[src/rtl/spi_slave.sv]
// rtl/spi_slave.sv - SPI mode-0 slave with synchronized inputs and RX holding register or FIFO
//
// Optional feature macro: SPI_SLAVE_RX_FIFO_EN (4-entry RX FIFO instead of a single RX register).
//
// Ports:
//   raw_clk   in   single clock, all flops on its rising edge
//   reset     in   synchronous active-high reset
//   cs_n      in   asynchronous chip select, active low
//   sclk      in   asynchronous SPI clock (CPOL=0, CPHA=0)
//   mosi      in   asynchronous serial data in, MSB first
//   miso      out  serial data out, MSB first, 0 while cs_n is high
//   width_16  in   1 = 16-bit words, 0 = 8-bit words (latched at transfer start)
//   data_tx   in   transmit word, [7:0] used in 8-bit mode
//   tx_load   in   strobe: data_tx -> TX holding register
//   data_rx   out  received word, zero-extended in 8-bit mode
//   rx_valid  out  data_rx holds an unconsumed word
//   rx_ack    in   strobe: consume data_rx
//   busy      out  transfer in progress (state SHIFT)
//   overrun   out  sticky: a received word was dropped
module spi_slave #(
    parameter int SYNC_STAGES = 2
) (
    input  logic        raw_clk,
    input  logic        reset,
    input  logic        cs_n,
    input  logic        sclk,
    input  logic        mosi,
    output logic        miso,
    input  logic        width_16,
    input  logic [15:0] data_tx,
    input  logic        tx_load,
    output logic [15:0] data_rx,
    output logic        rx_valid,
    input  logic        rx_ack,
    output logic        busy,
    output logic        overrun
);

    typedef enum logic {IDLE, SHIFT} state_t;

    state_t                 state_q;
    logic [SYNC_STAGES-1:0] cs_sync_q, sclk_sync_q, mosi_sync_q, fill_q;
    logic                   cs_prev_q, sclk_prev_q, armed_q;
    logic                   width_q, miso_q;
    logic [15:0]            tx_hold_q, tx_shift_q;
    logic [14:0]            rx_shift_q;
    logic [3:0]             cnt_q;

    logic        cs_s, sclk_s, mosi_s;
    logic        cs_fall, cs_rise, sclk_rise, sclk_fall;
    logic [3:0]  last_cnt;
    logic        word_done;
    logic [15:0] rx_word;

    assign cs_s   = cs_sync_q[SYNC_STAGES-1];
    assign sclk_s = sclk_sync_q[SYNC_STAGES-1];
    assign mosi_s = mosi_sync_q[SYNC_STAGES-1];

    // The cs chain is preset high on reset; armed_q blocks a false falling edge
    // while that preset drains out, so a reset mid-transfer waits for a fresh select.
    assign cs_fall   = armed_q & cs_prev_q & ~cs_s;
    assign cs_rise   = ~cs_prev_q & cs_s;
    assign sclk_rise = ~sclk_prev_q & sclk_s;
    assign sclk_fall = sclk_prev_q & ~sclk_s;

    assign last_cnt  = width_q ? 4'd15 : 4'd7;
    assign word_done = (state_q == SHIFT) && !cs_rise && sclk_rise && (cnt_q == last_cnt);
    assign rx_word   = width_q ? {rx_shift_q, mosi_s} : {8'h00, rx_shift_q[6:0], mosi_s};

    assign miso = miso_q & ~cs_n;
    assign busy = (state_q == SHIFT);

    always_ff @(posedge raw_clk) begin
        if (reset) begin
            cs_sync_q   <= '1;
            sclk_sync_q <= '0;
            mosi_sync_q <= '0;
            fill_q      <= '0;
            cs_prev_q   <= 1'b1;
            sclk_prev_q <= 1'b0;
            armed_q     <= 1'b0;
            state_q     <= IDLE;
            width_q     <= 1'b0;
            miso_q      <= 1'b0;
            tx_hold_q   <= '0;
            tx_shift_q  <= '0;
            rx_shift_q  <= '0;
            cnt_q       <= '0;
        end else begin
            cs_sync_q   <= {cs_sync_q[SYNC_STAGES-2:0], cs_n};
            sclk_sync_q <= {sclk_sync_q[SYNC_STAGES-2:0], sclk};
            mosi_sync_q <= {mosi_sync_q[SYNC_STAGES-2:0], mosi};
            fill_q      <= {fill_q[SYNC_STAGES-2:0], 1'b1};
            cs_prev_q   <= cs_s;
            sclk_prev_q <= sclk_s;
            if (fill_q[SYNC_STAGES-1] && cs_s) begin
                armed_q <= 1'b1;
            end
            if (tx_load) begin
                tx_hold_q <= data_tx;
            end
            case (state_q)
                IDLE: begin
                    miso_q <= 1'b0;
                    if (cs_fall) begin
                        state_q    <= SHIFT;
                        width_q    <= width_16;
                        tx_shift_q <= tx_hold_q;
                        cnt_q      <= '0;
                        miso_q     <= width_16 ? tx_hold_q[15] : tx_hold_q[7];
                    end
                end
                SHIFT: begin
                    if (cs_rise) begin
                        state_q <= IDLE;
                        cnt_q   <= '0;
                        miso_q  <= 1'b0;
                    end else if (sclk_rise) begin
                        rx_shift_q <= {rx_shift_q[13:0], mosi_s};
                        if (cnt_q == last_cnt) begin
                            cnt_q      <= '0;
                            tx_shift_q <= tx_hold_q;
                        end else begin
                            cnt_q <= cnt_q + 4'd1;
                        end
                    end else if (sclk_fall) begin
                        // cnt_q bits already sampled; the next one counts down from the MSB.
                        miso_q <= tx_shift_q[last_cnt - cnt_q];
                    end
                end
                default: state_q <= IDLE;
            endcase
        end
    end

`ifdef SPI_SLAVE_RX_FIFO_EN
    logic [15:0] fifo_q [4];
    logic [1:0]  wr_ptr_q, rd_ptr_q;
    logic [2:0]  count_q;
    logic        fifo_pop, fifo_push, fifo_full;

    assign fifo_full = (count_q == 3'd4);
    assign fifo_pop  = rx_ack && (count_q != 3'd0);
    assign fifo_push = word_done && (!fifo_full || fifo_pop);
    assign rx_valid  = (count_q != 3'd0);
    assign data_rx   = rx_valid ? fifo_q[rd_ptr_q] : 16'h0000;

    always_ff @(posedge raw_clk) begin
        if (reset) begin
            for (int i = 0; i < 4; i++) begin
                fifo_q[i] <= '0;
            end
            wr_ptr_q  <= '0;
            rd_ptr_q  <= '0;
            count_q   <= '0;
            overrun   <= 1'b0;
        end else begin
            if (fifo_push) begin
                fifo_q[wr_ptr_q] <= rx_word;
                wr_ptr_q         <= wr_ptr_q + 2'd1;
            end
            if (fifo_pop) begin
                rd_ptr_q <= rd_ptr_q + 2'd1;
            end
            count_q <= count_q + {2'b00, fifo_push} - {2'b00, fifo_pop};
            if (word_done && fifo_full && !fifo_pop) begin
                overrun <= 1'b1;
            end
        end
    end
`else
    always_ff @(posedge raw_clk) begin
        if (reset) begin
            data_rx  <= '0;
            rx_valid <= 1'b0;
            overrun  <= 1'b0;
        end else if (word_done) begin
            // An ack in the completion cycle frees the register for the new word.
            if (rx_valid && !rx_ack) begin
                overrun <= 1'b1;
            end else begin
                data_rx  <= rx_word;
                rx_valid <= 1'b1;
            end
        end else if (rx_ack) begin
            rx_valid <= 1'b0;
        end
    end
`endif

endmodule

[config.mk]
export PLATFORM = ihp-sg13g2
export DESIGN_NAME = spi_slave
export DESIGN_NICKNAME = d
export VERILOG_FILES = /design/src/rtl/spi_slave.sv
export SDC_FILE = /design/constraint.sdc
export NUM_CORES = 1
export LEC_CHECK = 0
export BUFFER_PORTS_ARGS = -buffer_cell sg13g2_buf_2
export CORE_UTILIZATION = 25
export CTS_CLUSTER_DIAMETER = 30
export DETAILED_ROUTE_END_ITERATION = 12
export GPL_TIMING_DRIVEN = 0
export SLEW_MARGIN = 40
export SYNTH_ARGS = -nofsm -noshare
export SYNTH_HDL_FRONTEND = slang
export SYNTH_SLANG_ARGS = --single-unit
[constraint.sdc]
create_clock -name raw_clk -period 2.2 [get_ports raw_clk]
set_input_delay 0.22 -clock raw_clk [delete_from_list [all_inputs] [get_ports raw_clk]]
set_output_delay 0.22 -clock raw_clk [all_outputs]
set_load 0.01 [all_outputs]
Word-level counts from Yosys, hierarchy flattened
Cells that the tools add are included.
{"block": "classes", "magnitude_cmp": 1, "bitwise_logic": 14, "eq_ne": 9, "n_addsub": 2, "muxes": 27, "reduce_logical": 16}
{"operator": "$mux 16", "n": 5}
{"operator": "$pmux 16 s2", "n": 1}
{"operator": "$mux 4", "n": 5}
{"operator": "$mux 1", "n": 12}
{"operator": "$reduce_and 2->1", "n": 6}
{"operator": "$not 1->1", "n": 8}
{"operator": "$pmux 4 s2", "n": 1}
{"operator": "$and 1x1->1", "n": 6}
{"operator": "$ne 2x2->1 const B", "n": 3}
{"operator": "$ne 3x1->1 const B", "n": 2}
{"operator": "$logic_and 1x1->1", "n": 5}
{"operator": "$lt 4x5->1 const B", "n": 1}
{"operator": "$add 4x1->4 const B", "n": 1}
{"operator": "$bmux 1 s4", "n": 1}
{"operator": "$eq 4x4->1", "n": 1}
{"operator": "$ne 2x1->1 const B", "n": 2}
{"operator": "$pmux 1 s2", "n": 2}
{"operator": "$reduce_and 4->1", "n": 1}
{"operator": "$sub 4x4->4", "n": 1}
{"operator": "$ne 3x3->1 const B", "n": 1}
{"operator": "$reduce_and 3->1", "n": 1}
{"operator": "$logic_not 1->1", "n": 2}
{"operator": "$reduce_bool 2->1", "n": 1}
{"block": "word_totals", "reg_bits": 83, "word_cells": 87, "output_inout_bits": 20, "inputBits": 24}

Longest topological paths before layout
Gate-level depths: netlist of run 1.
{"block": "logic_depth", "word_depth": 8, "ltp_mapped": 8, "mapped_depth_nobuf": 5}

Worst setup path after synthesis of run 1
No wires, ideal clock.
{"block": "synth_timing", "path_type": "flip-flop to flip-flop", "startpoint": "register cnt_q[1]", "endpoint": "register data_rx[2]", "setup_slack_ns": 1.013, "arrival_time_ns": 1.061, "period_less_slack_ns": 1.187, "required_ns": 2.074, "stages_incl_launch_ff": 8, "path_cell_list": "dfrbpq_1 > buf_8 > and3_1 > nand4_1 > nor3_2 > buf_2 > nand2b_1 > a21oi_1"}
{"block": "synth_via", "elab_chain_cells": 3}
{"item": "start: declaration", "line": "47", "text": "logic [3:0] cnt_q;"}
{"item": "start signal: assignment", "line": "124", "text": "cnt_q <= cnt_q + 4'd1;"}
{"item": "$eq 4x4->1", "line": "67", "text": "assign word_done = (state_q == SHIFT) && !cs_rise && sclk_rise && (cnt_q == last_cnt);"}
{"item": "$logic_and 1x1->1", "line": "67"}
{"item": "$reduce_and 2->1 (no line)"}
{"item": "end signal: assignment", "line": "182", "text": "data_rx <= rx_word;"}
{"item": "end: declaration", "line": "32", "text": "output logic [15:0] data_rx,"}
Every way passes these cells.
A chain may end at the register's enable or synchronous reset.

Worst setup path in the final report of run 1
{"block": "layout_timing", "startpoint": "register cnt_q[1]", "endpoint": "register data_rx[14]"}
Same word-level chain as after synthesis.

==> metrics.txt, run 1 <==
worst endpoint data arrival time 2.00 ns; failing checks max-fanout violations; global-route congestion overflow total 0; clock latency at the later pin of the worst-skew pair 0.30 ns; Total Routing Usage GR 4.415%; HPWL after detailed placement 9.683 mm; Yosys warning count 1; number of antenna diodes 0; initial cell density of the core 25.41%; Yosys reg bits 83; detailed-route DRC error count 0; Die Wd 199.9 um; drt initial violations 82; DIE HEIGHT 199.9 um; max-fanout violation count 1; PostCTS Resize Cnt 0; peak supply drop 0.005237 V; antenna-violating nets left 0; Distinct cells, synth 26; Power Dens Cells 429.0 mW/mm2; max-cap violations 0; last weighted congestion value of the routability-driven placer 0.4783; number of filler cells placed in the layout 1762; final count of negative-setup-slack endpoints 0; CTS tree built; Floorplan Core Area 0.02676 mm2; depth of the worst register-to-register path 9; clock-pin slew of the registers on the worst-case setup and hold paths 0.03 ns; first-pass GRT wire length 19.69 mm; TAP cells 0; count of hold-fix buffers inserted at cts 0; total of buffers placed on input and output ports 42; static leakage 1164 nW; routed wirelength normalized by instance count 21.42 um; Worst Setup Slack, final 0.3792 ns; Fmax achieved 549.2 MHz; critical register-to-register path endpoint data_rx[14]; syn_area_per_cell 17.39 um2; crit path launch type flip-flop; smallest hold slack 0.08047 ns; post-placement worst setup slack 0.3857 ns; total negative setup slack 0 ns; fraction of final layout cells with drive strength greater than 1 12.13%; final cell count without fillers 569; total number of clock tree sinks 83; placed inst area 0.007951 mm2; area added between synthesis and finish 28.98%; final hold viol count 0; startpoint of the worst register-to-register path cnt_q[1]; leading cell type in the layout, fill and taps excluded nand2_1; setup slack on the worst flop-to-flop path 0.38 ns; final critical path time including I/O delays and setup 1.821 ns; cell area after layout 0.008771 mm2; Max Transition Viols Final 0; cell count after synthesis 391; depth of the worst hold-timing path 2; number of H-tree levels 4; launch instance of the worst min-delay path mosi; antenna violations before repair 0; Design Power 3.762 mW; start-to-end type of the worst setup path reg -> reg; status finished with violations; Final Skew 0.01321 ns; clock tree buffer depth 2; fraction of the cycle the final worst path needs 82.76%; worst min path class in -> reg; # nets final 582; top library cells by usage in the layout, fill and taps aside nand2_1 (92), dfrbpq_1 (83), tiehi (83), a21oi_1 (75), buf_2 (46); kind of end point of the critical path flip-flop; slew at the pin with the worst max-slew slack 0.2697 ns; total instance count after detailed placement 539; Worst EP required 2.37 ns; average via count per standard cell 5.007; total via count in the routed design 2849; Slew HR 89.24%; I/O pin count 44; number of buffers added by the clock tree synthesis step 17; Worst Path Max Fanout 8; iteration count of the initial detailed-routing pass 4; number of setup buffers added after CTS 0; Total Die Area 0.03997 mm2; pin count of the biggest net entering global routing 17; via count of the first global-routing pass 3091; cell chosen for the clock root buf_8; RSZ-0062 raised after global routing false; Rows 43; total standard cell area after synthesis 0.006800 mm2; sequential fraction of the synthesis area 59.79%; Min-Delay Endpoint mosi_sync_q[0]; Final Core Density 32.78%; routed wire length 12.19 mm
## worst max-delay path: stages (launching register included)
cell and delay, ns:
dfrbpq_1 0.19, buf_8 0.08, buf_1 0.15, and3_1 0.23
nand4_1 0.21, nor3_2 0.28, buf_8 0.14, buf_1 0.18
nand3_1 0.14, a21oi_1 0.09
## worst max path at each step
stage,end,from,slack [ns],depth (start not counted)
after global placement,data_rx[7],cnt_q[1],0.75,7
final,data_rx[14],cnt_q[1],0.38,9
after detailed placement,data_rx[14],cnt_q[1],0.39,9
after CTS,data_rx[14],cnt_q[1],0.38,9
after floorplan,data_rx[2],cnt_q[1],1.01,7
after global routing,data_rx[14],cnt_q[1],0.21,9
## per-layer routing
| metal | GRT usage, % | up-vias | part of all wire [%] | routed length (um) |
|---|---|---|---|---|
| Metal5 | 0 | - | 0 | 0 |
| Metal4 | 0 | 0 | 0.68 | 83 |
| Metal3 | 7.737 | 22 | 48 | 5806 |
| Metal2 | 10.12 | 1201 | 52 | 6300 |
| Metal1 | - | 1626 | - | - |
## cell families (layout without fill, tap and decap cells)
group | count (synthesis) | in the layout | share of synthesized area (%)
AND/OR/NAND/NOR | 180 | 180 | 21.77
AO/OA/AOI/OAI | 89 | 89 | 12.14
flip-flops | 83 | 83 | 59.79
buffers and inverters | 31 | 127 | 4.376
multiplexers | 6 | 6 | 1.601
other | 1 | 83 | 0.1067
XOR/XNOR | 1 | 1 | 0.2135
## cells in the mapped netlist, drive strengths merged
library cell | count | share of area (%)
and3 | 2 | 0.37
nand3 | 12 | 1.6
a21o | 2 | 0.37
inv | 4 | 0.32
and4 | 1 | 0.21
xor2 | 1 | 0.21
a22oi | 3 | 0.48
nand2 | 92 | 9.8
nor2b | 13 | 1.7
a21oi | 75 | 10
and2 | 7 | 0.93
a221oi | 1 | 0.21
or2 | 3 | 0.40
o21ai | 8 | 1.1
nor2 | 9 | 0.96
nor3 | 1 | 0.24
mux2 | 6 | 1.6
buf | 27 | 4.1
tiehi | 1 | 0.11
nand4 | 2 | 0.32
dfrbpq | 83 | 60
nand2b | 36 | 4.8
nand3b | 2 | 0.37
## registers in the layout, summed over array words and instances (netlist names), 2 cells and up
signal / flops
fill_q: 2
rx_shift_q: 15
tx_hold_q: 16
tx_shift_q: 16
mosi_sync_q: 2
cnt_q: 4
data_rx: 16
sclk_sync_q: 2
cs_sync_q: 2
## where the power goes
| group | internal, mW | switching, mW | total [mW] |
|---|---|---|---|
| Combinational | 0.0341 | 0.0564 | 0.0906 |
| Sequential | 2.07 | 0.00810 | 2.07 |
| Clock | 1.11 | 0.491 | 1.60 |
## final cells by class
| type | count | area [um2] | share of cell area, % |
|---|---|---|---|
| timing repair buffer | 66 | 555.2 | 6.330 |
| clock buffer | 17 | 749.3 | 8.544 |
| multi-input combinational | 276 | 2429 | 27.70 |
| tie | 83 | 602.4 | 6.868 |
| inverter | 4 | 21.77 | 0.2482 |
| clock inverter | 13 | 70.76 | 0.8068 |
| buffer | 27 | 275.8 | 3.144 |
| sequential | 83 | 4066 | 46.36 |
(Power assumes the default switching activity.)
==> run 2, diff against run 1 <==
==> constraint.sdc (replaced) <==
create_clock -name raw_clk -period 1.48 [get_ports raw_clk]
set_input_delay 0.148 -clock raw_clk [delete_from_list [all_inputs] [get_ports raw_clk]]
set_output_delay 0.148 -clock raw_clk [all_outputs]
set_load 0.01 [all_outputs]
==> metrics.txt, run 2 (synthesized netlist as in run 1, its figures left out) <==
worst min path class in -> reg; Max Transition Viols Final 0; Sequential cell area 0.004068 mm2; total via count in the routed design 2875; clock-pin slew of the registers on the worst-case setup and hold paths 0.03 ns; clock network fraction of total power 42.3%; iteration count of the initial detailed-routing pass 4; worst-path cell chain buf_8 > buf_8 > and3_2 > nand4_1 > buf_2 > nor3_2 > buf_8 > buf_8 > buf_8 > nand3_1 > a21oi_1; pin count of the biggest net entering global routing 17; routed wire length 12.41 mm; static leakage 1152 nW; number of buffers added by the clock tree synthesis step 17; global-route congestion overflow total 0; clock tree buffer depth 2; Fmax achieved 711.2 MHz; total of buffers placed on input and output ports 42; HPWL after detailed placement 9.683 mm; Top Registers data_rx x16, tx_hold_q x16, tx_shift_q x16; last weighted congestion value of the routability-driven placer 0.4783; Total Routing Usage GR 4.420%; Final Skew 0.01503 ns; Net Sw Frac 14.76%; CTS tree built; status finished with violations; Design Power 5.608 mW; Floorplan Core Area 0.02676 mm2; kind of end point of the critical path flip-flop; kind of cell adding the most delay to the critical path buffers and inverters; Worst EP required 1.65 ns; final count of negative-setup-slack endpoints 0; antenna-violating nets left 0; number of H-tree levels 4; clock latency at the later pin of the worst-skew pair 0.30 ns; reported net switching power 0.8279 mW; multi-input logic area 0.002431 mm2; average via count per standard cell 4.898; worst endpoint data arrival time 1.58 ns; Power Dens Cells 615.1 mW/mm2; fraction of the cycle the final worst path needs 95.01%; number of antenna diodes 0; crit path launch type flip-flop; share of total power in sequential cells 55.0%; Logic pwr share 2.7%; top library cells by usage in the layout, fill and taps aside nand2_1 (92), tiehi (83), dfrbpq_1 (82), a21oi_1 (75), buf_2 (47); Worst Path Max Fanout 8; first-pass GRT wire length 19.73 mm; TAP cells 0; fraction of final layout cells with drive strength greater than 1 13.97%; total negative setup slack 0 ns; leading cell type in the layout, fill and taps excluded nand2_1; CP max stage cell dfrbpq_2; final hold viol count 0; drt initial violations 80; Rows 43; max-cap violations 0; Final Core Density 34.07%; area added between synthesis and finish 34.07%; slew at the pin with the worst max-slew slack 0.2779 ns; start-to-end type of the worst setup path reg -> reg; Total Die Area 0.03997 mm2; Slew HR 88.92%; Die Wd 199.9 um; total buffers and inverters traversed by the critical path 6; failing checks max-fanout violations; total number of clock tree sinks 83; largest incremental delay on the critical path 0.19 ns; DIE HEIGHT 199.9 um; # nets final 600; cell type with the highest occurrence count on the critical path buf_8; detailed-route DRC error count 0; initial cell density of the core 25.41%; antenna violations before repair 0; P_int 4.779 mW; max-fanout violation count 1; peak supply drop 0.006614 V; via count of the first global-routing pass 3102; I/O pin count 44; number of filler cells placed in the layout 1735; cell chosen for the clock root buf_8; final critical path time including I/O delays and setup 1.406 ns; placed inst area 0.007951 mm2; routed wirelength normalized by instance count 21.13 um; cell area after layout 0.009117 mm2
## run 2: cell count changes in the layout (fill, tap and decap cells not counted), sizes merged
cell         previous run  this run
buf                   110       119
dlygate4sd3             0         9
## run 2: worst min-delay path, stage by stage
cell and delay [ns]:
buf_2 0.06, nand2_1 0.03, a21oi_1 0.05
## run 2: power by group through the flow
stage          sequential, mW  combinational, mW  clock, mW
2_1_floorplan            3.11             0.0807          0
3_3_place_gp             3.11              0.124          0
3_5_place_dp             3.11              0.134          0
4_1_cts                  3.08              0.138       2.42
5_1_grt                  3.08              0.174       2.52
6_report                 3.08              0.151       2.37
## run 2: repair_timing
item	4_1_cts	5_1_grt
endpoints found under the setup margin	26	23
gates resized for setup	11	15
pin swaps	3	13
setup buffers	4	5
hold buffers	2	7
hold endpoints to repair	2	7
## run 2: area by class of cell
cell class	instances	area share, %
multi-input cells	276	26.67
inverters	4	0.2388
flip-flops and latches	83	44.62
clock inverters	13	0.7761
clock buffers	17	8.219
repair buffers	84	9.612
tie cells	83	6.607
plain buffers	27	3.264
## run 2: metrics by stage
| stage | setup slack [ns] | hold slack [ns] | cells |
|---|---|---|---|
| floorplan | 0.2927 | 0.2381 | 473 |
| global placement | 0.02793 | 0.2489 | 515 |
| detailed placement | -0.3343 | 0.2506 | 539 |
| CTS | 0.002512 | 0.009204 | 575 |
| global route | -0.01126 | 0.007673 | 587 |
| finish | 0.07388 | 0.02864 | 587 |
## run 2: path summary, 6_finish.rpt
path / from / end / slack, ns / depth (start not counted)
worst max register to register: cnt_q[1] / data_rx[15] / 0.07 / 11
worst min-delay path: data_tx[0] / tx_hold_q[0] / 0.03 / 3
worst min register to register: fill_q[0] / fill_q[1] / 0.26 / 1
worst max-delay path: cnt_q[1] / data_rx[15] / 0.07 / 11
## run 2: routing by layer
metal / GRT usage (%) / wire length, um
Metal5: 0 / 0
Metal4: 0 / 58
Metal3: 7.702 / 5786
Metal2: 10.19 / 6561
==> run 3, diff against run 2 <==
--- a/config.mk
+++ b/config.mk
@@ -6,10 +6,12 @@
 export NUM_CORES = 1
 export LEC_CHECK = 0
 export BUFFER_PORTS_ARGS = -buffer_cell sg13g2_buf_2
-export CORE_UTILIZATION = 25
+export CORE_UTILIZATION = 52
 export CTS_CLUSTER_DIAMETER = 30
 export DETAILED_ROUTE_END_ITERATION = 12
 export GPL_TIMING_DRIVEN = 0
+export PLACE_DENSITY = 0.78
+export SETUP_SLACK_MARGIN = 0.1
 export SLEW_MARGIN = 40
 export SYNTH_ARGS = -nofsm -noshare
 export SYNTH_HDL_FRONTEND = slang
==> metrics.txt, run 3 (synthesized netlist as in run 1, its figures left out) <==
I/O pin count 44; worst-path cell chain buf_8 > buf_16 > and3_2 > nand4_1 > buf_2 > nor3_2 > buf_2 > buf_8 > buf_16 > nand3_1 > a21oi_1; slew at the pin with the worst max-slew slack 0.2459 ns; last weighted congestion value of the routability-driven placer 0.4670; total buffers and inverters traversed by the critical path 6; Total Routing Usage GR 7.853%; largest incremental delay on the critical path 0.19 ns; detailed-route DRC error count 0; initial cell density of the core 54.53%; total of buffers placed on input and output ports 42; cell chosen for the clock root buf_4; # nets final 623; routed wirelength normalized by instance count 20.93 um; Worst EP required 1.68 ns; area added between synthesis and finish 36.18%; routed wire length 12.77 mm; final count of negative-setup-slack endpoints 0; first-pass GRT wire length 19.68 mm; DIE HEIGHT 149.4 um; Fmax achieved 695.4 MHz; CTS tree built; worst endpoint data arrival time 1.63 ns; clock tree buffer depth 2; antenna-violating nets left 0; routed wire length on Metal3 4.832 mm; final hold viol count 0; Design Power 4.679 mW; final critical path time including I/O delays and setup 1.438 ns; static leakage 265.4 nW; iteration count of the initial detailed-routing pass 4; top library cells by usage in the layout, fill and taps aside nand2_1 (86), tiehi (83), dfrbpq_1 (81), a21oi_1 (71), buf_2 (50); pin count of the biggest net entering global routing 17; via count of the first global-routing pass 3177; Top Registers data_rx x16, tx_hold_q x16, tx_shift_q x16; clock latency at the later pin of the worst-skew pair 0.33 ns; antenna violations before repair 0; max-fanout violation count 1; Max Transition Viols Final 0; TAP cells 0; max-cap violations 0; total number of clock tree sinks 83; smallest hold slack 0.04772 ns; fraction of final layout cells with drive strength greater than 1 16.72%; number of buffers added by the clock tree synthesis step 17; CP max stage cell dfrbpq_2; drt initial violations 181; worst min path class in -> reg; fraction of the cycle the final worst path needs 97.16%; clock-pin slew of the registers on the worst-case setup and hold paths 0.04 ns; Total Die Area 0.02231 mm2; status finished with violations; failing checks max-fanout violations; number of H-tree levels 4; leading cell type in the layout, fill and taps excluded nand2_1; peak supply drop 0.004966 V; Slew HR 90.20%; topmost layer with routed signal wires Metal4; RSZ-0062 raised after global routing true; Final Skew 0.002984 ns; global-route congestion overflow total 0; Rows 29; Floorplan Core Area 0.01247 mm2; kind of end point of the critical path flip-flop; total via count in the routed design 3203; HPWL after detailed placement 8.985 mm; Die Wd 149.4 um; Power Dens Cells 505.3 mW/mm2; number of antenna diodes 0; total Metal4 wirelength after detailed routing 511 um; Metal2 routed wirelength after detailed routing 7.422 mm; crit path launch type flip-flop; kind of cell adding the most delay to the critical path buffers and inverters; start-to-end type of the worst setup path reg -> reg; average via count per standard cell 5.251; Worst Path Max Fanout 8
## run 3: cell count changes in the layout (fill, tap and decap cells not counted), moves of 3 or more
cell / delta
buf_16: -11
a21oi_2: +4
buf_8: +15
buf_1: +6
nand2_2: +6
buf_2: +3
nand2_1: -6
a21oi_1: -4
dlygate4sd3_1: +10
## run 3: cell type report
| class | count | area [um2] |
|---|---|---|
| plain buffers | 27 | 321.1 |
| clock buffers | 17 | 391.9 |
| clock inverters | 13 | 70.76 |
| fillers | 543 | 3210 |
| inverters | 4 | 21.77 |
| multi-input cells | 276 | 2484 |
| flip-flops and latches | 83 | 4070 |
| tie cells | 83 | 602.4 |
| repair buffers | 107 | 1299 |
## run 3: layer usage
metal | track usage [%] | up-vias
Metal5 | 0 | -
Metal4 | 0 | 0
Metal3 | 10.92 | 86
Metal2 | 21.76 | 1404
Metal1 | - | 1713
## run 3: worst reg2reg max path, stage by stage, from the launching register on
cell,delay (ns)
dfrbpq_2,0.19
buf_8,0.07
buf_16,0.06
and3_2,0.14
nand4_1,0.14
buf_2,0.13
nor3_2,0.12
buf_2,0.12
buf_8,0.08
buf_16,0.07
nand3_1,0.09
a21oi_1,0.10
## run 3: power breakdown
group | internal, mW | total [mW] | switching, mW
Sequential | 3.07 | 3.08 | 0.0124
Combinational | 0.0817 | 0.175 | 0.0937
Clock | 0.841 | 1.43 | 0.585
Total | 3.99 | 4.68 | 0.691
## run 3: repair_timing
item                                    in CTS  in global routing
endpoints found under the setup margin      32                 39
setup buffers                                8                 14
endpoints found under the hold margin       19                  0
gates resized for setup                     20                 36
hold buffers                                19                  0
pin swaps                                   12                 18
## run 3: per-stage QoR
| stage | instance area (um2) | cells | worst slack, ns | utilization, % | setup TNS (ns) |
|---|---|---|---|---|---|
| 6_report | 9261 | 610 | 0.04203 | 74.26 | 0 |
| 2_1_floorplan | 7395 | 473 | 0.2927 | - | 0 |
| 3_5_place_dp | 7951 | 539 | -0.2927 | 63.76 | -5.347 |
| 5_1_grt | 9261 | 610 | -0.09113 | 74.26 | -0.4201 |
| 3_3_place_gp | 7777 | 515 | 0.05661 | 62.36 | 0 |
| 4_1_cts | 8883 | 596 | 0.1007 | 71.24 | 0 |
## run 3: worst paths after layout
kind                  start              to  slack [ns]  cells after the start
min                  rx_ack        rx_valid        0.05                      4
min reg2reg  sclk_sync_q[0]  sclk_sync_q[1]        0.26                      1
max                cnt_q[0]      data_rx[9]        0.04                     11
max reg2reg        cnt_q[0]      data_rx[9]        0.04                     11
